File: src/rtl/rv_elastic_reg_if.sv
// Handshake bundle for rv_elastic_reg: producer side, consumer side and occupancy status.
// slave is the view of the storage block itself; master is the view of whatever drives it.
interface rv_elastic_reg_if #(
  parameter int WIDTH = 3,
  parameter int DEPTH = 4
);
  localparam int CW = $clog2(DEPTH + 1);

  logic             in_valid;
  logic             in_ready;
  logic [WIDTH-1:0] in_data;
  logic             out_valid;
  logic             out_ready;
  logic [WIDTH-1:0] out_data;
  logic [CW-1:0]    count;
  logic             full;
  logic             empty;

  modport slave (
    input  in_valid, in_data, out_ready,
    output in_ready, out_valid, out_data, count, full, empty
  );

  modport master (
    output in_valid, in_data, out_ready,
    input  in_ready, out_valid, out_data, count, full, empty
  );
endinterface

File: src/rtl/rv_elastic_reg.sv
// Valid/ready elastic buffer of DEPTH slots with FIFO ordering, no in-to-out bypass,
// asynchronous active-low reset and a synchronous flush that wins over push and pop.
module rv_elastic_reg #(
  parameter int               WIDTH       = 3,
  parameter int               DEPTH       = 4,
  parameter logic [WIDTH-1:0] RESET_VALUE = {WIDTH{1'b0}}
) (
  input  logic            clk,
  input  logic            rst,
  input  logic            clr,
  rv_elastic_reg_if.slave bus
);
  localparam int            AW      = $clog2(DEPTH);
  localparam int            CW      = $clog2(DEPTH + 1);
  localparam logic [CW-1:0] DEPTH_C = CW'(DEPTH);

  logic [AW-1:0]    wr_ptr_reg, wr_ptr_next;
  logic [AW-1:0]    rd_ptr_reg, rd_ptr_next;
  logic [CW-1:0]    count_reg, count_next;
  logic [WIDTH-1:0] slot_q [DEPTH];
  logic             full, empty, push, pop;

  // Handshake qualifiers depend only on registered occupancy, so in_ready never sees out_ready.
  assign full  = (count_reg == DEPTH_C);
  assign empty = (count_reg == '0);
  assign push  = bus.in_valid && !full;
  assign pop   = bus.out_ready && !empty;

  always_comb begin
    wr_ptr_next = wr_ptr_reg;
    rd_ptr_next = rd_ptr_reg;
    count_next  = count_reg;
    if (clr) begin
      wr_ptr_next = '0;
      rd_ptr_next = '0;
      count_next  = '0;
    end else begin
      if (push) wr_ptr_next = wr_ptr_reg + AW'(1);
      if (pop)  rd_ptr_next = rd_ptr_reg + AW'(1);
      case ({push, pop})
        2'b10:   count_next = count_reg + CW'(1);
        2'b01:   count_next = count_reg - CW'(1);
        default: count_next = count_reg;
      endcase
    end
  end

  always_ff @(posedge clk or negedge rst) begin
    if (!rst) begin
      wr_ptr_reg <= '0;
      rd_ptr_reg <= '0;
      count_reg  <= '0;
    end else begin
      wr_ptr_reg <= wr_ptr_next;
      rd_ptr_reg <= rd_ptr_next;
      count_reg  <= count_next;
    end
  end

  // Slots are plain registers because both reset and flush must restore every one of them.
  generate
    for (genvar gi = 0; gi < DEPTH; gi++) begin : g_slot
      logic [WIDTH-1:0] data_reg;
      logic             wr_en;

      assign wr_en = push && (wr_ptr_reg == AW'(gi));

      always_ff @(posedge clk or negedge rst) begin
        if (!rst) begin
          data_reg <= RESET_VALUE;
        end else if (clr) begin
          data_reg <= RESET_VALUE;
        end else if (wr_en) begin
          data_reg <= bus.in_data;
        end
      end

      assign slot_q[gi] = data_reg;
    end
  endgenerate

  assign bus.in_ready  = !full;
  assign bus.out_valid = !empty;
  assign bus.out_data  = empty ? RESET_VALUE : slot_q[rd_ptr_reg];
  assign bus.count     = count_reg;
  assign bus.full      = full;
  assign bus.empty     = empty;
endmodule

File: src/flat_wrapper.sv
// flat-port wrapper written by rule: the top's interface ports become plain ports
module rv_elastic_reg_flat 
#(
  parameter int               WIDTH       = 3,
  parameter int               DEPTH       = 4,
  parameter logic [WIDTH-1:0] RESET_VALUE = {WIDTH{1'b0}}
)
  (clk, rst, clr, bus_in_valid, bus_in_data, bus_out_ready, bus_in_ready, bus_out_valid, bus_out_data, bus_count, bus_full, bus_empty);
  rv_elastic_reg_if #(.WIDTH(WIDTH), .DEPTH(DEPTH)) bus_i ();
  input  logic clk;
  input  logic rst;
  input  logic clr;
  input wire logic [$bits(bus_i.in_valid)-1:0] bus_in_valid;
  input wire logic [$bits(bus_i.in_data)-1:0] bus_in_data;
  input wire logic [$bits(bus_i.out_ready)-1:0] bus_out_ready;
  output wire logic [$bits(bus_i.in_ready)-1:0] bus_in_ready;
  output wire logic [$bits(bus_i.out_valid)-1:0] bus_out_valid;
  output wire logic [$bits(bus_i.out_data)-1:0] bus_out_data;
  output wire logic [$bits(bus_i.count)-1:0] bus_count;
  output wire logic [$bits(bus_i.full)-1:0] bus_full;
  output wire logic [$bits(bus_i.empty)-1:0] bus_empty;
  assign bus_i.in_valid = bus_in_valid;
  assign bus_i.in_data = bus_in_data;
  assign bus_i.out_ready = bus_out_ready;
  assign bus_in_ready = bus_i.in_ready;
  assign bus_out_valid = bus_i.out_valid;
  assign bus_out_data = bus_i.out_data;
  assign bus_count = bus_i.count;
  assign bus_full = bus_i.full;
  assign bus_empty = bus_i.empty;
  rv_elastic_reg #(.WIDTH(WIDTH), .DEPTH(DEPTH), .RESET_VALUE(RESET_VALUE)) u_core (.clk(clk), .rst(rst), .clr(clr), .bus(bus_i));
endmodule
File: config.mk
export PLATFORM = ihp-sg13g2
export DESIGN_NAME = rv_elastic_reg_flat
export DESIGN_NICKNAME = d
export VERILOG_FILES = /design/src/rtl/rv_elastic_reg_if.sv /design/src/rtl/rv_elastic_reg.sv /design/src/flat_wrapper.sv
export SDC_FILE = /design/constraint.sdc
export NUM_CORES = 1
export LEC_CHECK = 0
export BUFFER_PORTS_ARGS = -buffer_cell sg13g2_buf_4
export CAP_MARGIN = 10
export CORE_AREA = 30 30 99 102
export CTS_CLUSTER_DIAMETER = 80
export CTS_CLUSTER_SIZE = 5
export DETAILED_ROUTE_END_ITERATION = 6
export DIE_AREA = 0 0 129 132
export GPL_ROUTABILITY_DRIVEN = 0
export HOLD_SLACK_MARGIN = 0.12
export PLACE_DENSITY = 0.7
export SYNTH_ARGS = -nofsm -noshare
export SYNTH_HDL_FRONTEND = slang
export SYNTH_SLANG_ARGS = --single-unit
File: constraint.sdc
create_clock -name clk -period 1.5 [get_ports clk]
set_clock_uncertainty 0.1 [all_clocks]
set_input_delay 0.3 -clock clk [delete_from_list [all_inputs] [get_ports clk]]
set_output_delay 0.3 -clock clk [all_outputs]
set_load 0.05 [all_outputs]
After elaboration in Yosys (flattened, before gate mapping)
Index checks and enable logic that the tools add are counted.
{ "word_totals": {"ff_bits": 19, "latchBits": 0, "ramBits": 0, "mem_bits_ro": 0, "inputBits": 8, "out_inout_bits": 10, "elab_cells": 54, "n_memories": 0} }
{ "op_classes": {"n_addsub": 4, "n_mul": 0, "div": 0, "magnitude_cmp": 1, "n_eq_ne": 6, "n_shift": 0, "n_mux": 18, "bitwise": 1, "n_reduce_logical": 17} }
{ "ops": {"columns": ["cell", "count"], "rows": [
  ["2-to-1 mux 3 bit", 12],
  ["nonzero test 2 bit", 6],
  ["2-to-1 mux 2 bit", 4],
  ["binary-select mux 3 bit (select 2 bit)", 1],
  ["equality test 2 bit, second input constant", 3],
  ["logical AND 1 bit", 6],
  ["one-hot mux 3 bit (2 select lines)", 1],
  ["adder 2 x 1 -> 2 bit, second input constant", 2],
  ["equality test 2 x 1 -> 1 bit, second input constant", 2],
  ["adder 3 x 1 -> 3 bit, second input constant", 1],
  ["equality test 3 bit, second input constant", 1],
  [">= comparator 3 bit, second input constant", 1],
  ["zero test 3 bit", 1],
  ["inverter 2 -> 3 bit", 1],
  ["nonzero test 3 bit", 1],
  ["subtractor 3 x 1 -> 3 bit, second input constant", 1],
  ["zero test 1 bit", 2],
  ["zero test 2 bit", 1]
]} }

Logic depth before layout (Yosys ltp)
Gate-level depths: netlist (run 1).
{ "logic_depth": {"depth_word": 6, "depth_mapped": 6, "depth_no_buf": 5} }

Worst setup path before layout (run 1)
No wires, ideal clock.
{ "synth_timing": {"kind": "register -> output", "from": "register u_core.count_reg[2], in the netlist u_core.bus.count[2]", "to": "output port bus_out_data[0]", "arrival_ps": 1326, "required_time_ps": 1100, "setup_slack_ps": -226, "path_stages_with_launch": 5, "n_path_buf": 1, "path_cell_list": "dfrbpq_1 -> buf_8 -> nor3_2 -> inv_1 -> and2_1"} }
{ "synth_via": {"elab_chain_len": 2} }
{ "synth_lines": {"columns": ["item", "line_no", "text"], "rows": [
  ["start, declared", "rv_elastic_reg.sv:19", "logic [CW-1:0] count_reg, count_next;"],
  ["start signal, assigned", "rv_elastic_reg.sv:56", "count_reg <= count_next;"],
  ["zero test 3 bit", "rv_elastic_reg.sv:25", "assign empty = (count_reg == '0);"],
  ["via bus_empty", "flat_wrapper.sv:21", "output wire logic [$bits(bus_i.empty)-1:0] bus_empty;"],
  ["2-to-1 mux 3 bit", "rv_elastic_reg.sv:84", "assign bus.out_data = empty ? RESET_VALUE : slot_q[rd_ptr_reg];"],
  ["end, declared", "flat_wrapper.sv:18", "output wire logic [$bits(bus_i.out_data)-1:0] bus_out_data;"]
]} }
The timed path passes the listed nets, and every way through them passes these cells.

Final worst setup path (run 1)
{ "layout_timing": {"from": "register u_core.rd_ptr_reg[0]", "to": "output port bus_out_data[1]"} }
{ "layout_via": {"elab_chain_len": 5} }
{ "layout_lines": {"columns": ["item", "line_no", "text"], "rows": [
  ["start, declared", "rv_elastic_reg.sv:18", "logic [AW-1:0] rd_ptr_reg, rd_ptr_next;"],
  ["start signal, assigned", "rv_elastic_reg.sv:55", "rd_ptr_reg <= rd_ptr_next;"],
  ["inverter 2 -> 3 bit (implied by the code)", "rv_elastic_reg.sv:84", null],
  ["binary-select mux 3 bit (select 2 bit)", "rv_elastic_reg.sv:84", null],
  ["2-to-1 mux 3 bit (implied by the code) (2 in a row)", "rv_elastic_reg.sv:84", null],
  ["2-to-1 mux 3 bit", "rv_elastic_reg.sv:84", null]
]} }
No other way between the ends. The select of a mux whose other input is x is not followed.

==> key figures, run 1 <==
Status
  • Status: finished clean

Critical path
  • Slowest cell on crit path: dfrbpq_1
  • Critical path endpoint category: primary output
  • Startpoint type of the worst setup path: flop
  • CP required: approximately 1100 ps
  • Critical Path, Cell by Cell: mux4_1 > and2_2 > buf_4
  • Crit path max fanout: 5
  • CP Class: flop to primary output
  • Slowest stage delay, CP: 310 ps
  • FF-to-FF path depth: 4
  • Crit path DAT: 970 ps

Timing
  • Achievable frequency: 731 MHz
  • Final Max Slew Viols: 0
  • Pins over their fanout limit: 0
  • Worst slew pin tran: ~290 ps
  • Slew Limit Headroom: 0.885
  • Sum Neg Setup Slack: 0 ps
  • Hold Slack: 155 ps
  • Final count of negative-setup-slack endpoints: 0
  • Final Worst Setup Slack: 132 ps
  • RSZ-0062 raised after global routing: false
  • Final min period: 1370 ps
  • Final period utilization: 0.912
  • Final hold vios: 0

Synth
  • Yosys Warn Count: 1
  • Average cell area after synthesis: roughly 17 um2
  • Post-Syn Area: 1930 um2
  • Cell accounting for the most synthesized area: dfrbpq_1
  • Post-synth top area share: 0.482
  • FF+latch count, synth: 19
  • Synth Instances: 115
  • Syn Nets: 123
  • Seq/Total Area, Yosys: 0.482
  • Synth top area cells: dfrbpq_1 48%, nand2_1 8.6%, o21ai_1 7.0%
  • Netlist cell types: 24

Finish
  • Multi-input logic area: ~910 um2
  • Register Area: around 930 um2
  • Max reg flops: 12
  • Layout area overhead: 16.6%
  • Fillcell total: around 280
  • Final #Nets: 151
  • Final Non-Filler Cells: 144
  • Post-Route Utilization: 0.482
  • Fin area: between 2000 and 2500 um2
  • Ant diodes: 0
  • Share of cells above drive strength 1: 0.222

Global routing
  • Antenna violations before repair: 0
  • First-pass GRT wire length: a little under 6000 um
  • Largest net degree at the start of global routing: 9
  • Global Route Usage Sum: 0.0320
  • Number of global-route vias before repair: between 900 and 1k
  • GR Overflow Total: 0

Run
  • # Max-Cap Violations: 0

Clock tree
  • Hold_buf cts: 0
  • TritonCTS sink count: 19
  • H-tree levels: 2
  • Post-CTS setup buffers: 0
  • Clk slew on worst S/H paths: 70 ps
  • Clock Tree Root: buf_2
  • CTS tree: built
  • Cts repair resizes: 0
  • Cts bufs inserted: 5
  • Worst skew pair latency: 200 ps
  • Clk buf depth: 2

Placement
  • Port Buf Inserts: 17
  • Post-DP HPWL: 2940 um
  • Post-DP Area: 2190 um2
  • Cell count after placement: 136
  • DP Worst Slack: between 300 and 400 ps

Floorplanning
  • # rows: 18
  • Die Y: 132 um
  • I/O pin count: 18
  • Starting Density: 0.413
  • Die Wd: 129 um
  • Die area: 17000 um2
  • Well Taps: 0
  • Core area: 4670 um2

Detailed routing
  • Metal3 WL: 1500 um
  • Total number of vias: 880
  • Metal2 Wirelength: approximately 2200 um
  • Metal4 WL: 27 um
  • Routed len/inst: 25.7 um
  • Post-DRT Antenna Nets: 0
  • Initial DRC Count: 75
  • Vias per std cell: 6.11
  • Total iterations of the first detailed-routing run: 4
  • Routed wire length: 3700 um
  • DRC violations left: 0

Power and ir drop
  • Power Dens Cells: about 470 nW/um2
  • Max VDD drop: 0.00762 V
  • Tot Pwr: 1.05 mW
  • Leakage power: between 150 and 200 nW

Worst hold path
  • Worst hold stages: 2
  • Hold Crit Class: input port to flop
Yosys cell counts:
library cell / count
buf_1: 2
inv_1: 7
nand2_1: 23
buf_8: 2
or4_2: 1
nor2_2: 1
xnor2_1: 1
and3_1: 1
o21ai_1: 15
nand3_1: 4
and2_2: 1
nor2b_1: 7
and2_1: 3
a21oi_1: 7
nor3_2: 1
a221oi_1: 1
nand2b_1: 3
mux2_1: 3
mux4_1: 3
dfrbpq_1: 19
xor2_1: 1
nor2_1: 3
or3_2: 1
nand3b_1: 5
final timing paths:
kind | slack, ps | end | start
max | 130 | bus_out_data[1] | u_core.rd_ptr_reg[0]
min | 150 | u_core.rd_ptr_reg[0] | clr
max reg2reg | 400 | u_core.g_slot[0].data_reg[0] | u_core.bus.count[1]
min reg2reg | 200 | u_core.g_slot[3].data_reg[0] | u_core.g_slot[3].data_reg[0]
max in group asynchronous | 810 | u_core.g_slot[2].data_reg[0] | rst
min in group asynchronous | 190 | u_core.wr_ptr_reg[1] | rst
cell usage in the layout, fill, tap and decap left out:
master and instances:
buf_2 5, and2_2 4, inv_1 7, and3_1 1, mux2_1 3, buf_1 10, dfrbpq_1 18, a221oi_1 1
nand2_1 23, nand3_1 4, nor2_1 3, or4_2 1, nor2_2 1, buf_4 17, dfrbpq_2 1, or3_2 1
nor2b_1 7, nor3_2 1, a21oi_1 7, xnor2_1 1, inv_4 1, nand2b_1 3, xor2_1 1, nand3b_1 5
o21ai_1 15, mux4_1 3
kinds of logic after synthesis:
family,synth area share
mux,0.0874
simple gates,0.253
buf+inv,0.0517
xor+xnor,0.0150
compound gates,0.111
flops,0.482
worst max-delay path, delay by kind of cell (launching register included):
family	cells	cell delay [ps]
mux	1	270
buf+inv	1	100
flops	1	310
simple gates	1	90
cell type report:
| type | count | area share |
|---|---|---|
| Clock buffer | 7 | 0.0266 |
| Clock inverter | 1 | 0.00242 |
| Inverter | 7 | 0.0193 |
| Multi-Input combinational cell | 85 | 0.402 |
| Sequential cell | 19 | 0.414 |
| Timing Repair Buffer | 25 | 0.135 |
power by group:
group          total (mW)  internal, mW  switching (mW)
clock network       0.198        0.0832           0.114
logic               0.134        0.0655          0.0688
registers           0.718         0.705          0.0133
metal layers:
layer / part of all wire / up-vias / global-route usage
Metal5: 0 / - / 0
Metal4: 0.0073 / 0 / 0
Metal3: 0.40 / 8 / 0.0444
Metal2: 0.59 / 406 / 0.0881
Metal1: - / 466 / -
No activity file was read; power rests on OpenSTA's default activity.
==> inputs of run 2 (changes only) <==
--- a/config.mk
+++ b/config.mk
@@ -8,3 +8,2 @@
 export BUFFER_PORTS_ARGS = -buffer_cell sg13g2_buf_4
-export CAP_MARGIN = 10
 export CORE_AREA = 30 30 99 102
--- a/constraint.sdc
+++ b/constraint.sdc
@@ -4,2 +4,2 @@
 set_output_delay 0.3 -clock clk [all_outputs]
-set_load 0.05 [all_outputs]
+set_load 0.02 [all_outputs]
==> key figures, run 2 (same netlist as run 1, synthesis figures left out) <==
Floorplanning
  • Starting Density: 0.413 (unchanged)
  • Well Taps: 0 (unchanged)
  • I/O pin count: 18 (unchanged)
  • Die Wd: 129 um (unchanged)
  • Die Y: 132 um (unchanged)
  • Core area: 4670 um2 (unchanged)
  • Die area: 17000 um2 (unchanged)
  • # rows: 18 (unchanged)

Global routing
  • Global Route Usage Sum: 0.0307 (-0.00131)
  • GR Overflow Total: 0 (unchanged)
  • First-pass GRT wire length: 5800 um (-0.97%)
  • Number of global-route vias before repair: 904 (-0.22%)
  • Antenna violations before repair: 0 (unchanged)
  • Largest net degree at the start of global routing: 9 (unchanged)

Detailed routing
  • Routed wire length: 3550 um (-4.0%)
  • Total iterations of the first detailed-routing run: 4 (unchanged)
  • Post-DRT Antenna Nets: 0 (unchanged)
  • Total number of vias: 883 (+0.34%)
  • DRC violations left: 0 (unchanged)
  • Routed len/inst: 25.2 um (-2.0%)
  • Vias per std cell: 6.26 (+2.5%)
  • Initial DRC Count: 63 (-16%)

Clock tree
  • Hold_buf cts: 0 (unchanged)
  • Clk slew on worst S/H paths: 50 ps (-20 ps)
  • Clock Tree Root: buf_2
  • Cts bufs inserted: 5 (unchanged)
  • Clk buf depth: 2 (unchanged)
  • Cts repair resizes: 0 (unchanged)
  • CTS tree: built
  • Post-CTS setup buffers: 0 (unchanged)
  • H-tree levels: 2 (unchanged)
  • TritonCTS sink count: 19 (unchanged)
  • Worst skew pair latency: 190 ps (about the same)

Finish
  • Final Non-Filler Cells: 141 (-2.1%)
  • Ant diodes: 0 (unchanged)
  • Max reg flops: 12 (unchanged)
  • Fillcell total: 281 (unchanged)
  • Most common cell after layout, fill and taps aside: nand2_1
  • Post-Route Utilization: 0.475 (-0.00738)
  • Share of cells above drive strength 1: 0.191 (-0.0307)
  • Layout area overhead: 14.8%
  • Most frequent cells in the layout: 23 x nand2_1, 19 x dfrbpq_1, 17 x buf_4
  • Fin area: 2220 um2 (-1.5%)
  • Final #Nets: 150 (-0.66%)

Critical path
  • Critical Path, Cell by Cell: mux4_1 > and2_1 > buf_4
  • CP Class: flop to primary output
  • FF-to-FF End: u_core.g_slot[0].data_reg[2]
  • Worst r2r src: u_core.bus.count[1]
  • Slowest cell on crit path: dfrbpq_1
  • FF-to-FF path depth: 4 (unchanged)
  • CP required: 1100 ps (about the same)
  • Startpoint type of the worst setup path: flop
  • R2R Setup Slk: 400 ps (about the same)
  • Critical path endpoint category: primary output
  • Crit path DAT: 920 ps (-50 ps)
  • Slowest stage delay, CP: 300 ps (about the same)
  • Crit path max fanout: 5 (unchanged)

Worst hold path
  • Hold Crit Class: input port to flop
  • HP Start: clr
  • Worst hold path endpoint: u_core.bus.count[1]
  • Worst hold stages: 2 (unchanged)

Power and ir drop
  • Max VDD drop: 0.00178 V (-77%)
  • Tot Pwr: 1.01 mW (-3.7%)
  • Leakage power: 163 nW (+1.7%)
  • Power Dens Cells: 456 nW/um2 (-2.2%)

Timing
  • Slew Limit Headroom: 0.894 (+0.00835)
  • Final min period: 1320 ps (-52.8 ps)
  • Final count of negative-setup-slack endpoints: 0 (unchanged)
  • Worst slew pin tran: 267 ps (-20.9 ps)
  • Achievable frequency: 760 MHz (+4.0%)
  • RSZ-0062 raised after global routing: false
  • Final Max Slew Viols: 0 (unchanged)
  • Final hold vios: 0 (unchanged)
  • Final Worst Setup Slack: 184 ps (+52.8 ps)
  • Final period utilization: 0.877 (-0.0352)
  • Sum Neg Setup Slack: 0 ps (unchanged)
  • Pins over their fanout limit: 0 (unchanged)
  • Hold Slack: 185 ps (+29.8 ps)

Placement
  • Cell count after placement: 135 (-0.74%)
  • Port Buf Inserts: 17 (unchanged)
  • Post-DP HPWL: 2870 um (-2.5%)
  • DP Worst Slack: 355 ps (+8.53 ps)
  • Post-DP Area: 2170 um2 (-0.91%)

Status
  • Status: finished clean

Run
  • # Max-Cap Violations: 0 (unchanged)
==> run 2: per-layer routing <==
metal,vias up,routed length [um],share of wire,global-route usage
Metal1,461,-,-,-
Metal2,408,1960,0.55,0.0804
Metal3,14,1480,0.42,0.0459
Metal4,0,113,0.032,0
Metal5,-,0,0,0
==> run 2: cell type report <==
cell class                      count  area (um2)  area share
Clock inverter                      1        5.44     0.00245
Multi-Input combinational cell     85         900       0.406
Timing Repair Buffer               24         298       0.134
Inverter                            7        38.1      0.0172
Clock buffer                        5        45.4      0.0205
Sequential cell                    19         931       0.420
==> run 2: report_power, final <==
| group | internal [mW] | switching, mW | total, mW |
|---|---|---|---|
| Combinational | 0.0637 | 0.0539 | 0.118 |
| Clock | 0.0684 | 0.106 | 0.175 |
| Sequential | 0.705 | 0.0136 | 0.719 |
==> run 2: worst max-delay path by stage <==
stage                               from                  end  slack, ps  cells past startpoint
finish              u_core.rd_ptr_reg[0]      bus_out_data[0]        180                      3
global route        u_core.rd_ptr_reg[0]      bus_out_data[2]        120                      3
CTS                 u_core.rd_ptr_reg[0]      bus_out_data[0]        170                      3
detailed placement          bus_in_valid  u_core.bus.count[0]        350                      6
global placement            bus_in_valid  u_core.bus.count[0]        380                      6
floorplan            u_core.bus.count[2]      bus_out_data[0]        270                      4
==> run 2: critical path, delay by kind of cell (launching register included) <==
kind                   cells  cell delay (ps)
and+or+nand+nor            1               80
muxes                      1              270
buffers and inverters      1               80
DFF                        1              300
==> inputs of run 3 (changes only) <==
Settings changed: ABC_AREA set to 1, CORE_AREA 30 30 99 102 to 30 30 97 100, DIE_AREA 0 0 129 132 to 0 0 127 130.
==> key figures, run 3 <==
Status
  • Status: finished clean

Detailed routing
  • Metal3 WL: 1400 um (-5.3%)
  • Vias per std cell: 5.78 (-7.7%)
  • Routed wire length: 3410 um (-3.9%)
  • Initial DRC Count: 56 (-11%)
  • Total iterations of the first detailed-routing run: 4 (unchanged)
  • Metal4 WL: 66 um (-42%)
  • Post-DRT Antenna Nets: 0 (unchanged)
  • Metal2 Wirelength: 1940 um (-0.56%)
  • Routed len/inst: 22.3 um (-11%)
  • DRC violations left: 0 (unchanged)
  • Total number of vias: 884 (+0.11%)

Finish
  • Most common cell after layout, fill and taps aside: nand2_1
  • Layout area overhead: 17.3%
  • Most frequent cells in the layout: 27 x nand2_1, 21 x inv_1, 20 x o21ai_1
  • Ant diodes: 0 (unchanged)
  • Final #Nets: 162 (+8.0%)
  • Final Non-Filler Cells: 153 (+8.5%)
  • Share of cells above drive strength 1: 0.190 (-0.00195)
  • Fin area: 2130 um2 (-3.8%)
  • Max reg flops: 12 (unchanged)
  • Fillcell total: 270 (-3.9%)

Timing
  • Achievable frequency: 730 MHz (-3.9%)
  • RSZ-0062 raised after global routing: false
  • Final Worst Setup Slack: 130 ps (-54.0 ps)
  • Final period utilization: 0.913 (+0.0360)
  • Worst slew pin tran: 327 ps (+59.8 ps)
  • Final count of negative-setup-slack endpoints: 0 (unchanged)
  • Final min period: 1370 ps (+54.0 ps)
  • Sum Neg Setup Slack: 0 ps (unchanged)
  • Slew Limit Headroom: 0.870 (-0.0239)
  • Final Max Slew Viols: 0 (unchanged)
  • Pins over their fanout limit: 0 (unchanged)
  • Final hold vios: 0 (unchanged)

Floorplanning
  • Die Wd: 127 um (-1.6%)
  • Die Y: 130 um (-1.5%)
  • I/O pin count: 18 (unchanged)
  • Core area: 4540 um2 (-2.8%)
  • Well Taps: 0 (unchanged)
  • Starting Density: 0.400 (-0.0129)
  • # rows: 18 (unchanged)
  • Die area: 16500 um2 (-3.0%)

Synth
  • Synth top cells by count: 27 x nand2_1, 21 x inv_1, 20 x o21ai_1
  • Yosys Warn Count: 1 (unchanged)
  • FF+latch count, synth: 19 (unchanged)
  • Cell accounting for the most synthesized area: dfrbpq_1
  • Top_reg_cell synth: dfrbpq_1
  • Most frequent cell after synthesis: nand2_1
  • Average cell area after synthesis: 14.2 um2 (-15%)
  • Synth Instances: 128 (+11%)
  • Synth top area cells: dfrbpq_1 51%, nand2_1 11%, o21ai_1 10%
  • Seq/Total Area, Yosys: 0.512 (+0.0298)
  • Syn Nets: 136 (+11%)
  • Post-synth top area share: 0.512 (+0.0298)
  • Post-Syn Area: 1820 um2 (-5.8%)
  • Netlist cell types: 15 (-38%)

Critical path
  • WP buf/inv: 2 (+1)
  • R2R Setup Slk: 240 ps (-160 ps)
  • Critical Path, Cell by Cell: nor2_2 > nand2_1 > inv_1 > a21oi_1 > buf_4
  • Crit path max fanout: 7 (+2)
  • FF-to-FF End: u_core.g_slot[1].data_reg[0]
  • Slowest stage delay, CP: 250 ps (-50 ps)
  • CP Class: flop to primary output
  • FF-to-FF path depth: 8 (+4)
  • Startpoint type of the worst setup path: flop
  • Critical path endpoint category: primary output
  • Worst r2r src: u_core.bus.count[0]
  • Crit path DAT: 970 ps (+50 ps)
  • CP required: 1100 ps (about the same)
  • Slowest cell on crit path: dfrbpq_1
  • CP delay by family, top: simple AND/OR/NAND/NOR gates

Clock tree
  • Worst skew pair latency: 190 ps (about the same)
  • Post-CTS setup buffers: 0 (unchanged)
  • TritonCTS sink count: 19 (unchanged)
  • H-tree levels: 2 (unchanged)
  • Clock Tree Root: buf_2
  • CTS tree: built
  • Cts bufs inserted: 5 (unchanged)
  • Hold_buf cts: 0 (unchanged)
  • Clk slew on worst S/H paths: 70 ps (+20 ps)
  • Clk buf depth: 2 (unchanged)

Placement
  • Cell count after placement: 147 (+8.9%)
  • Port Buf Inserts: 17 (unchanged)
  • Post-DP Area: 2080 um2 (-4.0%)
  • Post-DP HPWL: 2770 um (-3.5%)
  • DP Worst Slack: 280 ps (-75.1 ps)

Global routing
  • First-pass GRT wire length: 5500 um (-5.1%)
  • Global Route Usage Sum: 0.0301 (-0.000669)
  • Antenna violations before repair: 0 (unchanged)
  • Number of global-route vias before repair: 897 (-0.77%)
  • GR Overflow Total: 0 (unchanged)
  • Largest net degree at the start of global routing: 9 (unchanged)

Worst hold path
  • Worst hold stages: 2 (unchanged)
  • Hold Crit Class: input port to flop
  • Worst hold path endpoint: u_core.rd_ptr_reg[1]
  • HP Start: clr

Power and ir drop
  • Reg power frac: 0.552 (-0.159)
  • Max VDD drop: 0.00499 V (+180%)
  • Switching power of the nets: 472 uW (+170%)
  • Internal: 1.09 mW (+30%)
  • Switching part of the total: 0.303 (+0.131)
  • Comb pwr share: 0.333 (+0.217)
  • Leakage power: 161 nW (-1.3%)
  • Clock power frac: 0.115 (-0.058)
  • Power Dens Cells: 731 nW/um2 (+60%)

Run
  • # Max-Cap Violations: 0 (unchanged)
==> run 3: cell count changes in the layout (fill, tap and decap cells not counted), moves of 3 or more <==
cell and delta:
o21ai_1 +5, nor2_1 +3, nand3b_1 -5, and2_1 -3, nand2_1 +4, nor3_1 +4
inv_1 +13, mux4_1 -3, a21oi_1 +6, nand2_2 +3, nor2b_1 -6, nand2b_1 -3
buf_1 -4
==> run 3: repair_timing <==
action,CTS,global route
setup endpoints to repair,0,3
hold endpoints to repair,0,0
gates resized for setup,0,1
==> run 3: how the worst max path moves through the flow <==
| stage | startpoint | end | cells past startpoint |
|---|---|---|---|
| 2_1_floorplan | u_core.bus.count[0] | bus_out_data[0] | 4 |
| 3_3_place_gp | bus_out_ready | u_core.bus.count[2] | 8 |
| 3_5_place_dp | u_core.bus.count[0] | u_core.g_slot[1].data_reg[0] | 8 |
| 4_1_cts | u_core.rd_ptr_reg[0] | bus_out_data[0] | 5 |
| 5_1_grt | u_core.bus.count[0] | bus_out_data[1] | 5 |
| 6_report | u_core.bus.count[0] | bus_out_data[2] | 5 |
==> run 3: routing by layer <==
metal	up-vias	share of wire	track usage
Metal1	483	-	-
Metal2	385	0.57	0.0801
Metal3	16	0.41	0.0437
Metal4	0	0.019	0
Metal5	-	0	0
==> run 3: logic make-up after synthesis <==
group | count (synthesis) | synth area share
AOI/OAI and AO/OA | 34 | 0.171
buffers and inverters | 23 | 0.0709
DFF | 19 | 0.512
muxes | 3 | 0.0299
and+or+nand+nor | 49 | 0.217
==> run 3: through the flow <==
step | total power, mW | util | hold slack, ps
3_3_place_gp | 1.39 | 0.458 | 183
3_5_place_dp | 1.40 | 0.458 | 186
5_1_grt | 1.65 | 0.470 | 137
4_1_cts | 1.57 | 0.469 | 148
6_report | 1.56 | 0.470 | 155
2_1_floorplan | 1.16 | - | 169
==> run 3: layout make-up <==
cell class                      instances  area (um2)  area share
Clock buffer                            5        45.4      0.0213
Clock inverter                          1        5.44     0.00255
Sequential cell                        19         931       0.437
Multi-Input combinational cell         86         758       0.356
Timing Repair Buffer                   20         269       0.126
Inverter                               22         123      0.0579
==> run 3: power by group through the flow <==
stage	Clock (mW)	Sequential (mW)	Combinational [mW]
detailed placement	0	0.871	0.526
finish	0.179	0.860	0.519
global placement	0	0.867	0.519
global route	0.208	0.868	0.575
CTS	0.186	0.859	0.528
floorplan	0	0.867	0.294
